$ cat config.mk
export PLATFORM = asap7
export DESIGN_NAME = video_timing_gen
export DESIGN_NICKNAME = d
export VERILOG_FILES = /design/src/rtl/video_timing_gen.sv
export SDC_FILE = /design/constraint.sdc
export NUM_CORES = 1
export LEC_CHECK = 0
export ABC_AREA = 1
export BUFFER_PORTS_ARGS = -buffer_cell BUFx4_ASAP7_75t_R
export CORE_MARGIN = 3
export CORE_UTILIZATION = 50
export CORNER = TC
export DETAILED_ROUTE_END_ITERATION = 16
export GPL_ROUTABILITY_DRIVEN = 0
export PLACE_DENSITY = 0.76
export SETUP_SLACK_MARGIN = 2.0
export SYNTH_ARGS = -nofsm -noshare
export SYNTH_HDL_FRONTEND = slang
export SYNTH_SLANG_ARGS = --single-unit
export TNS_END_PERCENT = 50
$ cat constraint.sdc
# times in ps, capacitances in fF
create_clock -name clk -period 489 [get_ports clk]
set_input_delay 73.35 -clock clk [delete_from_list [all_inputs] [get_ports clk]]
set_output_delay 73.35 -clock clk [all_outputs]
set_load 3 [all_outputs]
$ cat src/rtl/video_timing_gen.sv
// rtl/video_timing_gen.sv - raster timing generator with double-buffered mode registers
//
// Optional window output is built when VTG_OVERLAY_WIN_EN is defined.
//
// Ports:
//   clk, reset_n          pixel clock, asynchronous active-low reset
//   en                    run enable; low forces counters to 0 and outputs idle
//   cfg_h_*/cfg_v_*       staged timing (total, sync width, active start, active end)
//   cfg_update            request to load the staged timing at the next frame end
//   cfg_ack               one-cycle pulse when the staged timing takes effect
//   vga_hs/vga_vs/vga_de  sync and display enable, all registered and aligned
//   pix_x/pix_y           active-area coordinates, 0 outside the active region
//   frame_start           first active pixel of a frame
//   line_start            first active pixel of each active line
//   win_x0..win_y1,win_de window bounds and in-window enable (VTG_OVERLAY_WIN_EN only)
module video_timing_gen #(
  parameter int unsigned CW          = 12,
  parameter bit          HS_POL      = 1'b0,
  parameter bit          VS_POL      = 1'b0,
  parameter int unsigned DEF_H_TOTAL = 799,
  parameter int unsigned DEF_H_SYNC  = 96,
  parameter int unsigned DEF_H_START = 144,
  parameter int unsigned DEF_H_END   = 784,
  parameter int unsigned DEF_V_TOTAL = 524,
  parameter int unsigned DEF_V_SYNC  = 2,
  parameter int unsigned DEF_V_START = 35,
  parameter int unsigned DEF_V_END   = 515
) (
  input  logic          clk,
  input  logic          reset_n,
  input  logic          en,
  input  logic [CW-1:0] cfg_h_total,
  input  logic [CW-1:0] cfg_h_sync,
  input  logic [CW-1:0] cfg_h_start,
  input  logic [CW-1:0] cfg_h_end,
  input  logic [CW-1:0] cfg_v_total,
  input  logic [CW-1:0] cfg_v_sync,
  input  logic [CW-1:0] cfg_v_start,
  input  logic [CW-1:0] cfg_v_end,
  input  logic          cfg_update,
  output logic          cfg_ack,
  output logic          vga_hs,
  output logic          vga_vs,
  output logic          vga_de,
  output logic [CW-1:0] pix_x,
  output logic [CW-1:0] pix_y,
  output logic          frame_start,
  output logic          line_start
`ifdef VTG_OVERLAY_WIN_EN
  ,
  input  logic [CW-1:0] win_x0,
  input  logic [CW-1:0] win_y0,
  input  logic [CW-1:0] win_x1,
  input  logic [CW-1:0] win_y1,
  output logic          win_de
`endif
);

  logic [CW-1:0] hc_q, vc_q;
  logic [CW-1:0] h_total_q, h_sync_q, h_start_q, h_end_q;
  logic [CW-1:0] v_total_q, v_sync_q, v_start_q, v_end_q;
  logic          pending_q;

  logic          hs_q, vs_q, de_q, fs_q, ls_q, ack_q;
  logic [CW-1:0] px_q, py_q;

  logic          line_end, frame_end, apply;
  logic          hs_act, vs_act, de_d;
  logic [CW-1:0] px_d, py_d;

  always_comb begin
    line_end  = (hc_q == h_total_q);
    frame_end = line_end && (vc_q == v_total_q);
    // A request arriving on the frame-end cycle itself is honoured immediately.
    apply     = en && frame_end && (pending_q || cfg_update);
    hs_act    = (hc_q < h_sync_q);
    vs_act    = (vc_q < v_sync_q);
    de_d      = (hc_q >= h_start_q) && (hc_q < h_end_q) &&
                (vc_q >= v_start_q) && (vc_q < v_end_q);
    px_d      = de_d ? (hc_q - h_start_q) : '0;
    py_d      = de_d ? (vc_q - v_start_q) : '0;
  end

  // Raster counters and the active timing set.
  always_ff @(posedge clk or negedge reset_n) begin
    if (!reset_n) begin
      hc_q      <= '0;
      vc_q      <= '0;
      pending_q <= 1'b0;
      h_total_q <= CW'(DEF_H_TOTAL);
      h_sync_q  <= CW'(DEF_H_SYNC);
      h_start_q <= CW'(DEF_H_START);
      h_end_q   <= CW'(DEF_H_END);
      v_total_q <= CW'(DEF_V_TOTAL);
      v_sync_q  <= CW'(DEF_V_SYNC);
      v_start_q <= CW'(DEF_V_START);
      v_end_q   <= CW'(DEF_V_END);
    end else begin
      if (!en) begin
        hc_q <= '0;
        vc_q <= '0;
      end else if (line_end) begin
        hc_q <= '0;
        vc_q <= frame_end ? '0 : vc_q + CW'(1);
      end else begin
        hc_q <= hc_q + CW'(1);
      end

      if (apply) begin
        h_total_q <= cfg_h_total;
        h_sync_q  <= cfg_h_sync;
        h_start_q <= cfg_h_start;
        h_end_q   <= cfg_h_end;
        v_total_q <= cfg_v_total;
        v_sync_q  <= cfg_v_sync;
        v_start_q <= cfg_v_start;
        v_end_q   <= cfg_v_end;
        pending_q <= 1'b0;
      end else if (cfg_update) begin
        pending_q <= 1'b1;
      end
    end
  end

  // Output stage: one register for every output so they stay mutually aligned.
  always_ff @(posedge clk or negedge reset_n) begin
    if (!reset_n) begin
      hs_q  <= ~HS_POL;
      vs_q  <= ~VS_POL;
      de_q  <= 1'b0;
      fs_q  <= 1'b0;
      ls_q  <= 1'b0;
      ack_q <= 1'b0;
      px_q  <= '0;
      py_q  <= '0;
    end else begin
      ack_q <= apply;
      if (!en) begin
        hs_q <= ~HS_POL;
        vs_q <= ~VS_POL;
        de_q <= 1'b0;
        fs_q <= 1'b0;
        ls_q <= 1'b0;
        px_q <= '0;
        py_q <= '0;
      end else begin
        hs_q <= hs_act ? HS_POL : ~HS_POL;
        vs_q <= vs_act ? VS_POL : ~VS_POL;
        de_q <= de_d;
        fs_q <= de_d && (px_d == '0) && (py_d == '0);
        ls_q <= de_d && (px_d == '0);
        px_q <= px_d;
        py_q <= py_d;
      end
    end
  end

  assign cfg_ack     = ack_q;
  assign vga_hs      = hs_q;
  assign vga_vs      = vs_q;
  assign vga_de      = de_q;
  assign pix_x       = px_q;
  assign pix_y       = py_q;
  assign frame_start = fs_q;
  assign line_start  = ls_q;

`ifdef VTG_OVERLAY_WIN_EN
  logic win_de_q;
  logic win_de_d;

  // Bounds are compared against the unregistered coordinates so win_de lines up with vga_de.
  always_comb begin
    win_de_d = de_d && (px_d >= win_x0) && (px_d < win_x1) &&
               (py_d >= win_y0) && (py_d < win_y1);
  end

  always_ff @(posedge clk or negedge reset_n) begin
    if (!reset_n) begin
      win_de_q <= 1'b0;
    end else begin
      win_de_q <= en && win_de_d;
    end
  end

  assign win_de = win_de_q;
`endif

endmodule
$ cat asap7_excerpts/config.mk
# From asap7/config.mk (excerpt)
# The design's config.mk overrides what is set with ?=.
export DONT_USE_CELLS          = *x1p*_ASAP7* *xp*_ASAP7*
export DONT_USE_CELLS          += SDF* ICG*
export IO_PLACER_H             ?= M4
export IO_PLACER_V             ?= M5
export MIN_ROUTING_LAYER       ?= M2
export MIN_CLK_ROUTING_LAYER   ?= M4
export MAX_ROUTING_LAYER       ?= M7
$ cat asap7_excerpts/tech.lef
# From asap7/lef/asap7_tech_1x_201209.lef (excerpt)
LAYER M1
  TYPE ROUTING ;
  DIRECTION VERTICAL ;
  PITCH 0.036 ;
  WIDTH 0.018 ;
END M1
LAYER M2
  TYPE ROUTING ;
  DIRECTION HORIZONTAL ;
  WIDTH 0.018 ;
  PITCH 0.045 0.036 ;
END M2
LAYER M3
  TYPE ROUTING ;
  DIRECTION VERTICAL ;
  PITCH 0.036 ;
  WIDTH 0.018 ;
END M3
LAYER M4
  TYPE ROUTING ;
  DIRECTION HORIZONTAL ;
  PITCH 0.048 ;
  WIDTH 0.024 ;
END M4
LAYER M5
  TYPE ROUTING ;
  DIRECTION VERTICAL ;
  PITCH 0.048 ;
  WIDTH 0.024 ;
END M5
LAYER M6
  TYPE ROUTING ;
  DIRECTION HORIZONTAL ;
  PITCH 0.064 ;
  WIDTH 0.032 ;
END M6
LAYER M7
  TYPE ROUTING ;
  DIRECTION VERTICAL ;
  PITCH 0.064 ;
  WIDTH 0.032 ;
  TYPE ROUTING ;
  DIRECTION VERTICAL ;
END M7
# From asap7/lef/asap7sc7p5t_28_R_1x_220121a.lef (excerpt)
SITE asap7sc7p5t
  CLASS CORE ;
  SIZE 0.054 BY 0.270 ;
END asap7sc7p5t
$ cat asap7_excerpts/setRC.tcl
# From asap7/setRC.tcl (excerpt)
# Resistance in kohm and capacitance in fF, per um of wire. Final timing uses extracted values instead.
set_layer_rc -layer M2 -resistance 4.62311E-02 -capacitance 1.84542E-01
set_layer_rc -layer M3 -resistance 3.63251E-02 -capacitance 1.53955E-01
set_layer_rc -layer M4 -resistance 2.03083E-02 -capacitance 1.89434E-01
set_layer_rc -layer M5 -resistance 1.93005E-02 -capacitance 1.71593E-01
set_layer_rc -layer M6 -resistance 1.18619E-02 -capacitance 1.76146E-01
set_layer_rc -layer M7 -resistance 1.25311E-02 -capacitance 1.47030E-01
set_wire_rc -signal -resistance 3.23151E-02 -capacitance 1.73323E-01
set_wire_rc -clock -resistance 5.13971E-02 -capacitance 1.44549E-01
$ cat asap7_excerpts/cells.lib
/* Parts of the Liberty data used for synthesis and timing (excerpt, values as in the source).
   Cells: for some kinds of gate, the type with the most instances after synthesis of the first run.
   Some cells of the worst setup path after synthesis of the first run are included. Some of that
   path's arcs have their delay table, with only the index points near the path's slews and loads.
   Where several tables fit an arc's edges, the slowest sets its delay; tables that set no delay on
   this path are left out. Units and nominal conditions, the same in each file, are given once.
   Everything else is left out. */
/* asap7/lib/NLDM/asap7sc7p5t_INVBUF_RVT_TT_nldm_220122.lib.gz */
library (asap7sc7p5t_INVBUF_RVT_TT_nldm_211120) {
  delay_model : table_lookup;
  capacitive_load_unit (1,ff);
  leakage_power_unit : "1pW";
  time_unit : "1ps";
  voltage_unit : "1V";
  nom_temperature : 25;
  nom_voltage : 0.7;
  operating_conditions (PVT_0P7V_25C) {
    process : 1;
    temperature : 25;
    voltage : 0.7;
  }
  lu_table_template (delay_template_7x7_x1) {
    variable_1 : input_net_transition;
    variable_2 : total_output_net_capacitance;
  }
  cell (BUFx12f_ASAP7_75t_R) {
    area : 0.26244;
    pin (Y) {
      direction : output;
      function : "A";
      timing () {
        related_pin : "A";
        timing_sense : positive_unate;
        timing_type : combinational;
        cell_fall (delay_template_7x7_x1) {
          index_1 ("5, 10, 20");
          index_2 ("11.52, 23.04");
          values ( \
            "18.6136, 22.5512", \
            "20.4883, 24.4453", \
            "23.9807, 27.9103" \
          );
        }
      }
    }
    pin (A) {
      direction : input;
      capacitance : 2.34288;
    }
  }
  cell (INVx1_ASAP7_75t_R) {
    area : 0.04374;
    leakage_power () {
      value : 51.1588;
    }
    pin (Y) {
      direction : output;
      function : "!A";
      timing () {
        related_pin : "A";
        timing_sense : negative_unate;
        timing_type : combinational;
        cell_rise (delay_template_7x7_x1) {
          index_1 ("5, 10, 20, 40");
          index_2 ("0.72, 1.44, 2.88, 5.76");
          values ( \
            "6.90715, 9.84125, 15.5755, 26.9756", \
            "8.69936, 11.6159, 17.3129, 28.738", \
            "11.5932, 15.2686, 21.1646, 32.4575", \
            "15.6899, 20.6986, 28.2361, 39.9619" \
          );
        }
      }
    }
    pin (A) {
      direction : input;
      capacitance : 0.619928;
    }
  }
}
/* asap7/lib/NLDM/asap7sc7p5t_OA_RVT_TT_nldm_211120.lib.gz */
library (asap7sc7p5t_OA_RVT_TT_nldm_211120) {
  lu_table_template (delay_template_7x7_x1) {
    variable_1 : input_net_transition;
    variable_2 : total_output_net_capacitance;
  }
  cell (OAI21x1_ASAP7_75t_R) {
    area : 0.11664;
    pin (Y) {
      direction : output;
      function : "(!A1 * !A2) + (!B)";
      timing () {
        related_pin : "A1";
        timing_sense : negative_unate;
        timing_type : combinational;
        cell_fall (delay_template_7x7_x1) {
          index_1 ("10, 20");
          index_2 ("1.44, 2.88");
          values ( \
            "10.9496, 15.1471", \
            "12.9974, 17.48" \
          );
        }
      }
    }
    pin (A1) {
      direction : input;
      capacitance : 1.1124;
    }
    pin (A2) {
      direction : input;
      capacitance : 0.952497;
    }
    pin (B) {
      direction : input;
      capacitance : 1.25069;
    }
  }
}
/* asap7/lib/NLDM/asap7sc7p5t_SEQ_RVT_TT_nldm_220123.lib */
library (asap7sc7p5t_SEQ_RVT_TT_nldm_220123) {
  lu_table_template (delay_template_7x7) {
    variable_1 : input_net_transition;
    variable_2 : total_output_net_capacitance;
  }
  cell (DFFASRHQNx1_ASAP7_75t_R) {
    area : 0.37908;
    leakage_power () {
      value : 288.555;
    }
    pin (QN) {
      direction : output;
      function : "IQN";
      timing () {
        related_pin : "CLK";
        timing_sense : non_unate;
        timing_type : rising_edge;
        cell_fall (delay_template_7x7) {
          index_1 ("5, 10");
          index_2 ("0.72, 1.44");
          values ( \
            "52.3163, 58.133", \
            "54.0278, 59.8579" \
          );
        }
      }
    }
    pin (CLK) {
      direction : input;
      capacitance : 0.462899;
    }
    pin (D) {
      direction : input;
      capacitance : 0.561679;
    }
    pin (RESETN) {
      direction : input;
      capacitance : 0.73979;
    }
    pin (SETN) {
      direction : input;
      capacitance : 1.07945;
    }
    ff (IQN,IQNN) {
      clear : "!SETN";
      clocked_on : "CLK";
      next_state : "!D";
      preset : "!RESETN";
    }
  }
}
/* asap7/lib/NLDM/asap7sc7p5t_SIMPLE_RVT_TT_nldm_211120.lib.gz */
library (asap7sc7p5t_SIMPLE_RVT_TT_nldm_211120) {
  lu_table_template (delay_template_7x7_x1) {
    variable_1 : input_net_transition;
    variable_2 : total_output_net_capacitance;
  }
  cell (FAx1_ASAP7_75t_R) {
    area : 0.20412;
    pin (CON) {
      direction : output;
      function : "(!A * !B) + (!A * !CI) + (!B * !CI)";
      timing () {
        related_pin : "CI";
        timing_sense : negative_unate;
        timing_type : combinational;
        when : "(A * !B)";
        cell_fall (delay_template_7x7_x1) {
          index_1 ("10, 20, 40, 80");
          index_2 ("0.72, 1.44, 2.88");
          values ( \
            "15.781, 20.0678, 28.4641", \
            "18.8853, 23.1991, 31.6901", \
            "24.4416, 29.6789, 38.1638", \
            "31.9266, 38.7484, 50.0536" \
          );
        }
      }
    }
    pin (SN) {
      direction : output;
      function : "(A * B * !CI) + (A * !B * CI) + (!A * B * CI) + (!A * !B * !CI)";
    }
    pin (A) {
      direction : input;
      capacitance : 1.82696;
    }
    pin (B) {
      direction : input;
      capacitance : 1.99671;
    }
    pin (CI) {
      direction : input;
      capacitance : 1.49446;
    }
  }
  cell (NAND2x1_ASAP7_75t_R) {
    area : 0.08748;
    leakage_power () {
      value : 91.2355;
    }
    pin (Y) {
      direction : output;
      function : "(!A) + (!B)";
      timing () {
        related_pin : "B";
        timing_sense : negative_unate;
        timing_type : combinational;
        cell_fall (delay_template_7x7_x1) {
          index_1 ("10, 20");
          index_2 ("0.72, 1.44");
          values ( \
            "8.14373, 10.2745", \
            "10.2158, 13.1088" \
          );
        }
      }
    }
    pin (A) {
      direction : input;
      capacitance : 0.990183;
    }
    pin (B) {
      direction : input;
      capacitance : 0.990331;
    }
  }
  cell (NOR2x1_ASAP7_75t_R) {
    area : 0.08748;
    leakage_power () {
      value : 82.0628;
    }
    pin (Y) {
      direction : output;
      function : "(!A * !B)";
    }
    pin (A) {
      direction : input;
      capacitance : 1.00136;
    }
    pin (B) {
      direction : input;
      capacitance : 1.01718;
    }
  }
}
Word level (Yosys, flattened, before mapping)

Cells that the tools add are included.

Register bits after elaboration: 151
Input bits: 100

Equality and inequality tests: 3
Muxes and demuxes: 18
Reduce and logical (&&, ||, !) cells: 12
Order comparisons: 6
Add/sub/neg operators: 4

Operators with widths:

| kind                    | number |
|---|---|
| $mux W12                | 9 |
| $lt A12 B12 Y1          | 4 |
| $add A12 B1 Y12 const B | 2 |
| $eq A12 B12 Y1          | 2 |
| $ge A12 B12 Y1          | 2 |
| $logic_not A12 Y1       | 2 |
| $sub A12 B12 Y12        | 2 |
| $mux W1                 | 9 |
| $logic_and A1 B1 Y1     | 8 |
| $ne A2 B1 Y1 const B    | 1 |
| $reduce_bool A2 Y1      | 1 |
| $logic_or A1 B1 Y1      | 1 |

Longest topological paths before layout

Gate-level depths: netlist of the first run.

Word-level depth: 9
Gate-level depth with buffers: 17
Mapped depth without buffers: 16

Worst setup path before layout of the first run

OpenSTA, ideal clock, no wires.

Kind: flip-flop to flip-flop
Start: register hc_q[0]
End: register px_q[3], in the netlist pix_x[3]
Required time: 466.2 ps
Arrival time: 406.0 ps
Slack: 60.2 ps
Setup time: 22.8 ps
Stages on the path, launching flop included: 18
Period minus slack after synthesis: 428.8 ps
Cell sequence: DFFASRHQNx1 BUFx3 INVx1 OR2x2 FAx1 FAx1 FAx1 INVx1 OAI21x1 NOR2x1 OAI21x1 OAI21x1 NAND2x1 NOR2x1 NAND3x1 BUFx6f BUFx12f NOR2x2

Word-level cells in the longest chain between the ends: 6

RTL lines:

| item                                             | line | RTL |
|---|---|---|
| from (decl)                                      | 59   | `logic [CW-1:0] hc_q, vc_q;` |
| from (signal assigned)                           | 106  | `hc_q <= hc_q + CW'(1);` |
| $ge A12 B12 Y1 or $lt A12 B12 Y1 (tied branches) | 78   | `de_d = (hc_q >= h_start_q) && (hc_q < h_end_q) &&` |
| $logic_and A1 B1 Y1 (2 in series)                | 78   |  |
| $logic_and A1 B1 Y1                              | 79   | `(vc_q >= v_start_q) && (vc_q < v_end_q);` |
| $mux W12 (*)                                     | 80   | `px_d = de_d ? (hc_q - h_start_q) : '0;` |
| $mux W12 (*)                                     | 138  | `if (!en) begin` |
| to (signal assigned)                             | 152  | `px_q <= px_d;` |
| to (decl)                                        | 65   | `logic [CW-1:0] px_q, py_q;` |

Mark *: on every way between the ends. The rest lies on a longest branch, timed or not.
A chain may end at the register's enable or synchronous reset.

Worst setup path after layout of the first run

Start: register hc_q[3]
End: register h_start_q[1]

Word-level cells in the longest chain between the ends: 4

RTL lines:

| item                              | line | RTL |
|---|---|---|
| $eq A12 B12 Y1                    | 72   | `line_end = (hc_q == h_total_q);` |
| $logic_and A1 B1 Y1               | 73   | `frame_end = line_end && (vc_q == v_total_q);` |
| $logic_and A1 B1 Y1 (2 in series) | 75   | `apply = en && frame_end && (pending_q \|\| cfg_update);` |
| to (signal assigned)              | 92   | `h_start_q <= CW'(DEF_H_START);` |
| to (signal assigned)              | 112  | `h_start_q <= cfg_h_start;` |
| to (decl)                         | 60   | `logic [CW-1:0] h_total_q, h_sync_q, h_start_q, h_end_q;` |

Every way passes these cells.

The excerpt's cells in the synthesized netlist of the first run

Cells by type:

| cell type        | number | total area (um^2) |
|---|---|---|
| NOR2x1           | 170    | 14.872 |
| DFFASRHQNx1      | 151    | 57.241 |
| INVx1            | 109    | 4.768 |
| NAND2x1          | 90     | 7.873 |
| OAI21x1          | 19     | 2.216 |
| BUFx12f          | 10     | 2.624 |
| FAx1             | 5      | 1.021 |
| other types (32) | 403    | 46.802 |
| total            | 957    | 137.416 |

Slew, load and delay along the worst setup path after synthesis of the first run

OpenSTA, ideal clock, no wires.

Kind: flip-flop to flip-flop
Launch clock arrival: 0.0 ps

Arcs:

| cell type   | timing arc | edges        | input transition (ps) | output load (fF) | arc delay (ps) |
|---|---|---|---|---|---|
| DFFASRHQNx1 | CLK -> QN  | rise -> fall | 0.0                   | 0.63             | 49.9 |
| BUFx3       | A -> Y     | fall -> fall | 20.4                  | 4.77             | 26.8 |
| INVx1       | A -> Y     | fall -> rise | 15.4                  | 3.13             | 20.4 |
| OR2x2       | B -> Y     | rise -> rise | 30.5                  | 1.49             | 26.0 |
| FAx1        | CI -> CON  | rise -> fall | 12.0                  | 1.49             | 21.0 |
| FAx1        | CI -> CON  | fall -> rise | 38.0                  | 2.06             | 39.9 |
| FAx1        | CI -> CON  | rise -> fall | 60.1                  | 0.62             | 27.4 |
| INVx1       | A -> Y     | fall -> rise | 32.6                  | 2.22             | 22.4 |
| OAI21x1     | B -> Y     | rise -> fall | 27.2                  | 1.97             | 18.4 |
| NOR2x1      | B -> Y     | fall -> rise | 21.4                  | 1.11             | 14.5 |
| OAI21x1     | A1 -> Y    | rise -> fall | 17.5                  | 1.87             | 13.8 |
| OAI21x1     | A2 -> Y    | fall -> rise | 19.4                  | 0.99             | 15.2 |
| NAND2x1     | B -> Y     | rise -> fall | 17.9                  | 1.00             | 10.9 |
| NOR2x1      | A -> Y     | fall -> rise | 12.4                  | 2.28             | 17.9 |
| NAND3x1     | A -> Y     | rise -> fall | 24.6                  | 2.22             | 16.7 |
| BUFx6f      | A -> Y     | fall -> fall | 22.2                  | 12.48            | 28.5 |
| BUFx12f     | A -> Y     | fall -> fall | 19.0                  | 20.44            | 26.7 |
| NOR2x2      | B -> Y     | fall -> rise | 17.9                  | 0.56             | 9.8 |

Arrival time: 406.0 ps
Required time: 466.2 ps
Slack: 60.2 ps

==> reports/metrics.cfg, run 1 <==
[yosys]
ys_seq_area_share_pct=41.7
syn_area_um2=137
synth_cell_types=39
synth_cells=957
ys_ff_latch=151
yosysWarnings=1
synth.top_cell.area_share_pct=41.7
ys.flop_type=DFFASRHQNx1
synth.avg_cell_area_um2=0.144
async_reset_ff_share_pct=100
yosys.area.top_type=DFFASRHQNx1
netlist_top_cells_area=DFFASRHQNx1 42%, NOR2x1 11%, NAND2x1 5.7%, AO21x2 5.4%, XNOR2x2 5.3%

[floorplan]
io_pins=130
design.core.area_um2=268
initial_utilization_pct=51.3
rows=60
die_h_um=22.6
die_area_um2=510
die_w_um=22.6

[sta]
worst_pin_slew_ps=246
fin_tns_setup_ps=0
slew_violations=0
grt_setup_unrepaired=no
clock_skew_ps=7.98
period_share_pct=90.4
relSlewSlack_pct=23.1
final_hold_viol_count=0
setup_viol=0
min_period_ps=442
whs_ps=14.1
fmax_mhz=2260

[route]
routed_wl_um=2670
route.detailed.drc=0
via_count=8563
drtIter0Drc=218
wl_per_cell_um=1.97
drtPass1Iterations=4
via_per_inst=6.31
ant_nets=0

[flow_run]
maxCapViolations=0

[power_and_ir_drop]
intPower_mw=0.494
p_leak_nw=142
switching_power_mw=0.176
pwr-share-clk_pct=50.4
peakVddDrop_v=0.00219
finalPower_mw=0.670
swShare_pct=26.3
p_comb_share_pct=8.3
powerDensity_mw_per_mm2=4150
pwr-share-seq_pct=41.3

[critical_path]
path_max_fanout=135
r2r-end=h_start_q[1]
cp_cell_sequence=XNOR2x2 > AND4x1 > AND3x2 > AND3x1 > BUFx24 > NOR2x1 > AO21x2
startpoint_type=flip-flop
crit_required_ps=565
r2r_setup_slack_ps=47
worstSetupEndpointType=flip-flop
path_class=reg -> reg
cp.arrival_ps=518
slowest_delay_ps=97
regToRegStartpoint=hc_q[3]
reg2regPathDepth=7
critical_path.slowest_cell=DFFASRHQNx1

[min_path]
hold_depth=2
worstHoldStart=cfg_h_total[6]
hold_path.class=in -> reg
min_to=h_total_q[6]

[cells_and_area]
finalNonFillerCells=1356
layout-drive-gt1-share_pct=33.5
final_nets=1328
fin_util_pct=60.3
syn_to_final_growth_pct=17.4
antenna_cells=0

[clock_tree]
cts_sinks=151
cts_hold_buf=0
cts_setup_buffers=0
cts_tree=built
cts-root-buf=BUFx4
cts_made_buffers=17
cts_buffer_depth=2
clkTransAtPathRegs_ps=18
clk_latency_ps=87
cts_max_level=4
cts_resized=0

[placement]
dp.cells=1324
hpwl_um=2190
portBuffers=129

[global_routing]
grt_use_total_pct=6.38
grt-ovfl-total=0
grt_pass1_vias=7991
grt_max_degree=136
grt_pass1_wl_um=4160

[status]
status=finished, final reports clean

## power groups by stage
stage               logic [mW]  clock network [mW]  registers (mW)
floorplan               0.0244                   0           0.283
global placement        0.0553                   0           0.284
detailed placement      0.0555                   0           0.284
CTS                     0.0556               0.343           0.277
global route            0.0593               0.352           0.276
finish                  0.0556               0.338           0.277
## layout make-up
class / count / area [µm²]
fill: 1463 / 106
tie: 151 / 6.60
clock buffer: 24 / 4.45
inverter: 114 / 5.07
tap: 120 / 3.50
multi-input combinational: 647 / 68.9
sequential: 151 / 57.2
clock inverter: 8 / 0.744
timing repair buffer: 141 / 14.9
## how the worst max path moves through the flow
stage            start  cells after the start      endpoint  slack, ps
2_1_floorplan  hc_q[0]                     17      pix_x[3]         60
3_3_place_gp   hc_q[0]                     15      pix_y[7]         60
3_5_place_dp   hc_q[0]                     15      pix_y[2]         55
4_1_cts        hc_q[0]                     15     pix_x[11]         53
5_1_grt        hc_q[0]                     15     pix_x[11]         34
6_report       hc_q[3]                      7  h_start_q[1]         47
## Yosys cell counts (14+ instances only)
library cell and n:
AO21x2 73, XNOR2x2 45, INVx1 109, AO21x1 44, AND2x2 26, AOI21x1 31
NOR2x1 170, NAND2x1 90, XOR2x2 36, AND3x1 23, OAI21x1 19, OA21x2 21
DFFASRHQNx1 151, BUFx3 14
## critical path: cells and delay by family, from the launching register on
family	cells	cell delay [ps]
DFF	1	97
AOI/OAI and AO/OA	1	32
buffers and inverters	1	41
and+or+nand+nor	4	143
xor gates and xnor gates	1	42
## per-stage QoR
stage          worst slack [ps]  cell area (µm²)
2_1_floorplan              60.2              144
3_3_place_gp               59.8              156
3_5_place_dp               55.3              156
4_1_cts                    53.1              161
5_1_grt                    33.6              161
6_report                   47.0              161
## layer usage
layer	GRT usage, %	wire (µm)	up-vias
M6	0	0	0
M3	10.5	1100	424
M5	3.45	208	2
M2	14.2	996	4650
M4	3.79	365	115
M1	-	-	3372
M7	0	0	-
## cells by family (layout without fill, tap and decap cells)
group	after synthesis	in the layout	synth area share [%]
adder cells (fa/ha/maj)	12	12	1.41
buffers and inverters	158	287	8.18
AND/OR/NAND/NOR	350	350	23.6
AO/OA/AOI/OAI	203	203	15.5
flip-flops	151	151	41.7
XOR/XNOR	82	82	9.58
other	1	151	0.0318
## layout by cell type (no fill, tap or decap), types with 2 or more instances in the layout
cell type	synthesis	layout
NOR2x1	170	170
DFFASRHQNx1	151	151
TIEHIx1	1	151
BUFx4	0	130
INVx1	109	109
NAND2x1	90	90
AO21x2	73	73
XNOR2x2	45	45
AO21x1	44	44
XOR2x2	36	36
AOI21x1	31	31
AND2x2	26	26
AND3x1	23	23
OA21x2	21	21
OAI21x1	19	19
BUFx10	0	19
NOR2x2	11	11
OR2x2	7	7
MAJx2	7	7
AND4x1	7	7
BUFx3	14	7
NOR3x1	6	6
OA211x2	6	6
NAND3x1	5	5
FAx1	5	5
INVx2	4	4
OAI22x1	4	4
INVx4	0	4
BUFx8	0	3
BUFx6f	4	3
INVx3	1	2
OR3x1	2	2
AOI211x1	2	2
BUFx2	3	2
INVx5	0	2
(Power assumes the default switching activity.)
==> run 2, diff against run 1 <==
- ABC_AREA: 1 -> unset
==> reports/metrics.cfg, run 2 <==
[yosys]
ys_ff_latch=151  ; unchanged
syn_area_um2=131  ; was 137 µm²
yosysWarnings=1  ; unchanged
async_reset_ff_share_pct=100  ; unchanged
synth_cells=881  ; was 957
ys.flop_type=DFFASRHQNx1  ; unchanged
synth.avg_cell_area_um2=0.149  ; was 0.144 µm²
yosys.area.top_type=DFFASRHQNx1  ; unchanged
yosysMostFrequentCell=DFFASRHQNx1  ; was NOR2x1
synth_common_cells=151 x DFFASRHQNx1, 113 x NOR2x1, 102 x INVx1, 70 x AO21x2, 44 x AO21x1  ; was 170 x NOR2x1, 151 x DFFASRHQNx1, 109 x INVx1, 90 x NAND2x1, 73 x AO21x2
netlist_top_cells_area=DFFASRHQNx1 44%, NOR2x1 7.5%, AO21x2 5.5%, XNOR2x2 4.8%, XOR2x2 4.5%  ; was DFFASRHQNx1 42%, NOR2x1 11%, NAND2x1 5.7%, AO21x2 5.4%, XNOR2x2 5.3%
synth_cell_types=43  ; was 39
synth.top_cell.area_share_pct=43.7  ; was 41.7%
ys_seq_area_share_pct=43.7  ; was 41.7%

[cells_and_area]
seq_area_um2=57.2  ; unchanged
finalNonFillerCells=1288  ; was 1356
multi_input_area_um2=63.8  ; was 68.9 µm²
layout-drive-gt1-share_pct=37.5  ; was 33.5%
antenna_cells=0  ; unchanged
final_cell_mix=151 x DFFASRHQNx1, 151 x TIEHIx1, 130 x BUFx4, 113 x NOR2x1, 102 x INVx1  ; was 170 x NOR2x1, 151 x DFFASRHQNx1, 151 x TIEHIx1, 130 x BUFx4, 109 x INVx1
syn_to_final_growth_pct=20.4  ; was 17.4%
fill_cells=1363  ; was 1463
final_nets=1262  ; was 1328
design_area_um2=158  ; was 161 µm²
fin_util_pct=61.3  ; was 60.3%

[clock_tree]
cts_tree=built  ; unchanged
clk_latency_ps=87  ; about the same
cts_max_level=4  ; unchanged
clkTransAtPathRegs_ps=17  ; was 18 ps
cts_made_buffers=17  ; unchanged
cts-root-buf=BUFx4  ; unchanged
cts_buffer_depth=2  ; unchanged
cts_sinks=151  ; unchanged

[power_and_ir_drop]
switching_power_mw=0.191  ; was 0.176 mW
swShare_pct=28.8  ; was 26.3%
powerDensity_mw_per_mm2=4200  ; was 4150 mW/mm²
intPower_mw=0.471  ; was 0.494 mW
pwr-share-clk_pct=51.4  ; was 50.4%
p_leak_nw=142  ; about the same
pwr-share-seq_pct=41.0  ; was 41.3%
peakVddDrop_v=0.00207  ; was 0.00219 V
p_comb_share_pct=7.6  ; was 8.3%

[status]
status=finished, final reports clean  ; unchanged

[floorplan]
die_area_um2=492  ; was 510 µm²
rows=59  ; was 60
die_h_um=22.2  ; was 22.6 µm
die_w_um=22.2  ; was 22.6 µm
initial_utilization_pct=50.9  ; was 51.3%
design.core.area_um2=257  ; was 268 µm²
io_pins=130  ; unchanged

[critical_path]
cp-startpoint=vc_q[3]  ; was hc_q[3]
path_max_fanout=97  ; was 135
cp_cell_sequence=XOR2x2 > OR4x1 > OR5x1 > OR5x1 > NOR2x1 > OA211x2 > BUFx24 > NOR2x1 > AO21x2  ; was XNOR2x2 > AND4x1 > AND3x2 > AND3x1 > BUFx24 > NOR2x1 > AO21x2
crit_required_ps=566  ; was 565 ps
cp.arrival_ps=547  ; was 518 ps
worstSetupEndpointType=flip-flop  ; unchanged
slowest_delay_ps=85  ; was 97 ps
path_class=reg -> reg  ; unchanged
critical_path.slowest_cell=DFFASRHQNx1  ; unchanged
startpoint_type=flip-flop  ; unchanged
regToRegStartpoint=vc_q[3]  ; was hc_q[3]

[route]
routed_wl_um=2840  ; was 2670 µm
via_per_inst=6.75  ; was 6.31
via_count=8693  ; was 8563
ant_nets=0  ; unchanged
drtIter0Drc=324  ; was 218
route.detailed.drc=0  ; unchanged
drtPass1Iterations=5  ; was 4
wl_per_cell_um=2.20  ; was 1.97 µm

[sta]
slew_violations=0  ; unchanged
min_period_ps=471  ; was 442 ps
fmax_mhz=2120  ; was 2260 MHz
setup_viol=0  ; unchanged
grt_setup_unrepaired=no  ; unchanged
layout_setup_ws_ps=18.4  ; was 47.0 ps
clock_skew_ps=7.36  ; was 7.98 ps
worst_pin_slew_ps=143  ; was 246 ps
relSlewSlack_pct=55.4  ; was 23.1%
final_hold_viol_count=0  ; unchanged
period_share_pct=96.2  ; was 90.4%
fin_tns_setup_ps=0  ; unchanged

[global_routing]
grt_use_total_pct=6.87  ; was 6.38%
grt-ovfl-total=0  ; unchanged
grt_pass1_vias=7699  ; was 7991
grt_pass1_wl_um=4280  ; was 4160 µm
grt_max_degree=98  ; was 136

[placement]
portBuffers=129  ; unchanged
dp.cells=1254  ; was 1324
hpwl_um=2270  ; was 2190 µm
dpl_cell_area_um2=152  ; was 156 µm²
post-place-ws_ps=13.7  ; was 55.3 ps

[min_path]
hold_path.class=in -> async  ; was in -> reg

[flow_run]
maxCapViolations=0  ; unchanged

==> run 2: what timing repair did <==
item                                    CTS  global route
endpoints found under the hold margin    20             0
endpoints found under the setup margin    0            24
setup buffers                             0             1
hold buffers                              1             0
gates resized for setup                   0             0
==> run 2: power by group through the flow <==
stage | Clock, mW | Sequential (mW) | Combinational, mW
final | 0.340 | 0.271 | 0.0501
after global routing | 0.355 | 0.271 | 0.0530
after CTS | 0.344 | 0.272 | 0.0500
after detailed placement | 0 | 0.279 | 0.0498
after global placement | 0 | 0.279 | 0.0496
after floorplan | 0 | 0.279 | 0.0177
==> run 2: cell families (layout without fill, tap and decap cells) <==
kind of cell | after synthesis | after routing | synth area share [%]
other cells | 1 | 151 | 0.0334
flops | 151 | 151 | 43.7
simple gates | 276 | 276 | 18.9
fa+ha+maj | 19 | 19 | 2.18
buf+inv | 151 | 290 | 7.68
xor+xnor | 76 | 76 | 9.31
compound gates | 207 | 207 | 18.1
==> run 2: worst paths after layout <==
check                      cells after the start  slack [ps]      endpoint
max in group asynchronous                      3         335  v_start_q[5]
min in group clk                               2          12   v_sync_q[1]
min                                            2          12  h_start_q[3]
max reg2reg                                    9          18  h_start_q[0]
min reg2reg                                    2          72     pending_q
max                                            9          18  h_start_q[0]
==> run 2: cell type report <==
| cell class | count | area share [%] |
|---|---|---|
| clock buffers | 19 | 2.38 |
| clock inverters | 13 | 1.28 |
| inverters | 102 | 2.83 |
| multi-input cells | 578 | 40.5 |
| flip-flops and latches | 151 | 36.3 |
| well taps | 118 | 2.18 |
| tie cells | 151 | 4.19 |
| repair buffers | 156 | 10.3 |
==> run 2: critical path, delay by kind of cell (launching register included) <==
| kind | cells | cell delay, ps |
|---|---|---|
| AOI/OAI and AO/OA | 2 | 75 |
| xor gates and xnor gates | 1 | 37 |
| buffers and inverters | 1 | 38 |
| DFF | 1 | 85 |
| and+or+nand+nor | 5 | 182 |
==> run 2: stage by stage <==
stage	hold slack (ps)	power [mW]
floorplan	46.7	0.296
global placement	71.7	0.328
detailed placement	72.1	0.328
CTS	10.8	0.665
global route	7.43	0.679
finish	12.1	0.662
==> run 2: routing by layer <==
layer	vias up	wire, µm	share of wire [%]	global-route usage [%]
M1	3318	-	-	-
M6	0	0	0	0
M4	115	364	13	3.27
M5	0	148	5.2	2.61
M3	518	1240	44	12.3
M2	4742	1080	38	15.8
M7	-	0	0	0
==> run 3, diff against run 2 <==
- ABC_AREA: unset -> 1
- clock period: 489 -> 590 ps (I/O delays scaled with it)
==> reports/metrics.cfg, run 3 (synthesis gave the netlist of run 1 again) <==
[cells_and_area]
layout-drive-gt1-share_pct=33.2  ; was 37.5%
fill_cells=1402  ; was 1363
final_nets=1323  ; was 1262
final_cell_mix=170 x NOR2x1, 151 x DFFASRHQNx1, 151 x TIEHIx1, 130 x BUFx4, 109 x INVx1  ; was 151 x DFFASRHQNx1, 151 x TIEHIx1, 130 x BUFx4, 113 x NOR2x1, 102 x INVx1
antenna_cells=0  ; unchanged
final_common_cell=NOR2x1
fin_util_pct=60.0  ; was 61.3%
syn_to_final_growth_pct=16.9  ; was 20.4%

[clock_tree]
cts-root-buf=BUFx4  ; unchanged
clkTransAtPathRegs_ps=19  ; was 17 ps
cts_hold_buf=0  ; was 1
clk_latency_ps=85  ; was 87 ps
cts_buffer_depth=2  ; unchanged
cts_tree=built  ; unchanged
cts_max_level=4  ; unchanged
cts_setup_buffers=0  ; unchanged
cts_made_buffers=17  ; unchanged
cts_resized=0  ; unchanged
cts_sinks=151  ; unchanged

[power_and_ir_drop]
p_leak_nw=140  ; was 142 nW
pwr-share-seq_pct=41.5  ; was 41.0%
pwr-share-clk_pct=50.4  ; was 51.4%
swShare_pct=26.3  ; was 28.8%
switching_power_mw=0.146  ; was 0.191 mW
p_comb_share_pct=8.1  ; was 7.6%
intPower_mw=0.408  ; was 0.471 mW
peakVddDrop_v=0.00197  ; was 0.00207 V
powerDensity_mw_per_mm2=3450  ; was 4200 mW/mm²

[global_routing]
grt-ovfl-total=0  ; unchanged
grt_use_total_pct=6.39  ; was 6.87%
grt_pass1_vias=7938  ; was 7699
grt_max_degree=136  ; was 98
grt_pass1_wl_um=4150  ; was 4280 µm

[critical_path]
crit_required_ps=666  ; was 566 ps
cp_cell_sequence=INVx1 > OR2x2 > FAx1 > FAx1 > FAx1 > INVx1 > OAI21x1 > NOR2x1 > OAI21x1 > OAI21x1 > NAND2x1 > NOR2x1 > NAND3x1 > BUFx3 > NOR2x1  ; was XOR2x2 > OR4x1 > OR5x1 > OR5x1 > NOR2x1 > OA211x2 > BUFx24 > NOR2x1 > AO21x2
slowest_delay_ps=83  ; was 85 ps
path_max_fanout=8  ; was 97
path_class=reg -> reg  ; unchanged
critical_path.slowest_cell=DFFASRHQNx1  ; unchanged
worstSetupEndpointType=flip-flop  ; unchanged
r2r_setup_slack_ps=115  ; was 18 ps
startpoint_type=flip-flop  ; unchanged
cp.arrival_ps=551  ; was 547 ps

[floorplan]
die_h_um=22.6  ; was 22.2 µm
design.core.area_um2=268  ; was 257 µm²
initial_utilization_pct=51.3  ; was 50.9%
io_pins=130  ; unchanged
die_area_um2=510  ; was 492 µm²
rows=60  ; was 59
die_w_um=22.6  ; was 22.2 µm

[route]
wl_m3_um=1080  ; was 1240 µm
via_per_inst=6.24  ; was 6.75
route.detailed.drc=0  ; unchanged
wl_per_cell_um=1.97  ; was 2.20 µm
via_count=8424  ; was 8693
ant_nets=0  ; unchanged
routed_wl_um=2660  ; was 2840 µm
wl_m4_um=343  ; was 364 µm
drtIter0Drc=249  ; was 324
drt-m2-wl_um=997  ; was 1080 µm
drtPass1Iterations=4  ; was 5

[sta]
min_period_ps=475  ; was 471 ps
fmax_mhz=2100  ; was 2120 MHz
final_hold_viol_count=0  ; unchanged
grt_setup_unrepaired=no  ; unchanged
fin_tns_setup_ps=0  ; unchanged
period_share_pct=80.6  ; was 96.2%
relSlewSlack_pct=35.3  ; was 55.4%
slew_violations=0  ; unchanged
worst_pin_slew_ps=207  ; was 143 ps
setup_viol=0  ; unchanged
clock_skew_ps=6.31  ; was 7.36 ps

[min_path]
hold_path.class=in -> async  ; unchanged

[flow_run]
maxCapViolations=0  ; unchanged

[placement]
hpwl_um=2190  ; was 2270 µm
portBuffers=129  ; unchanged

[status]
status=finished, final reports clean  ; unchanged

run 3: final timing paths:
kind / startpoint / end / cells after the start
min reg2reg: pending_q / pending_q / 1
max reg2reg: hc_q[0] / pix_x[11] / 15
max in group asynchronous: reset_n / h_sync_q[6] / 2
min: reset_n / pix_y[1] / 1
min in group clk: cfg_v_start[2] / v_start_q[2] / 2
max: hc_q[0] / pix_x[11] / 15
run 3: power by group through the flow:
stage,Sequential [mW],Combinational (mW),Clock [mW]
2_1_floorplan,0.234,0.0202,0
3_3_place_gp,0.236,0.0447,0
3_5_place_dp,0.236,0.0449,0
4_1_cts,0.230,0.0449,0.283
5_1_grt,0.230,0.0477,0.293
6_report,0.230,0.0449,0.280
run 3: routing by layer:
layer	global-route usage (%)	part of all wire, %	vias to the layer above
M1	-	-	3362
M2	14.4	38	4531
M3	10.4	41	427
M4	3.34	13	104
M5	3.81	8.8	0
M6	0	0	0
M7	0	0	-
run 3: per-stage QoR:
step	cell area [µm²]	instances	hold slack (ps)	setup WS (ps)	power (mW)
4_1_cts	161	1350	22.8	112	0.558
3_3_place_gp	155	1319	58.3	127	0.280
6_report	161	1350	19.8	115	0.554
5_1_grt	161	1350	16.2	88.9	0.570
3_5_place_dp	155	1319	59.0	119	0.281
2_1_floorplan	144	1107	56.2	161	0.255
run 3: layout make-up:
type,count,area [µm²],area share (%)
sequential,151,57.2,35.6
tie,151,6.60,4.11
timing repair buffer,136,14.0,8.72
clock inverter,8,0.933,0.581
tap,120,3.50,2.18
inverter,114,5.07,3.16
clock buffer,23,4.40,2.74
multi-input combinational,647,68.9,42.9
run 3: critical path, delay by kind of cell, from the launching register on:
| family | cells | cell delay (ps) |
|---|---|---|
| compound gates | 3 | 48 |
| fa+ha+maj | 3 | 99 |
| buf+inv | 3 | 103 |
| flops | 1 | 83 |
| simple gates | 6 | 131 |
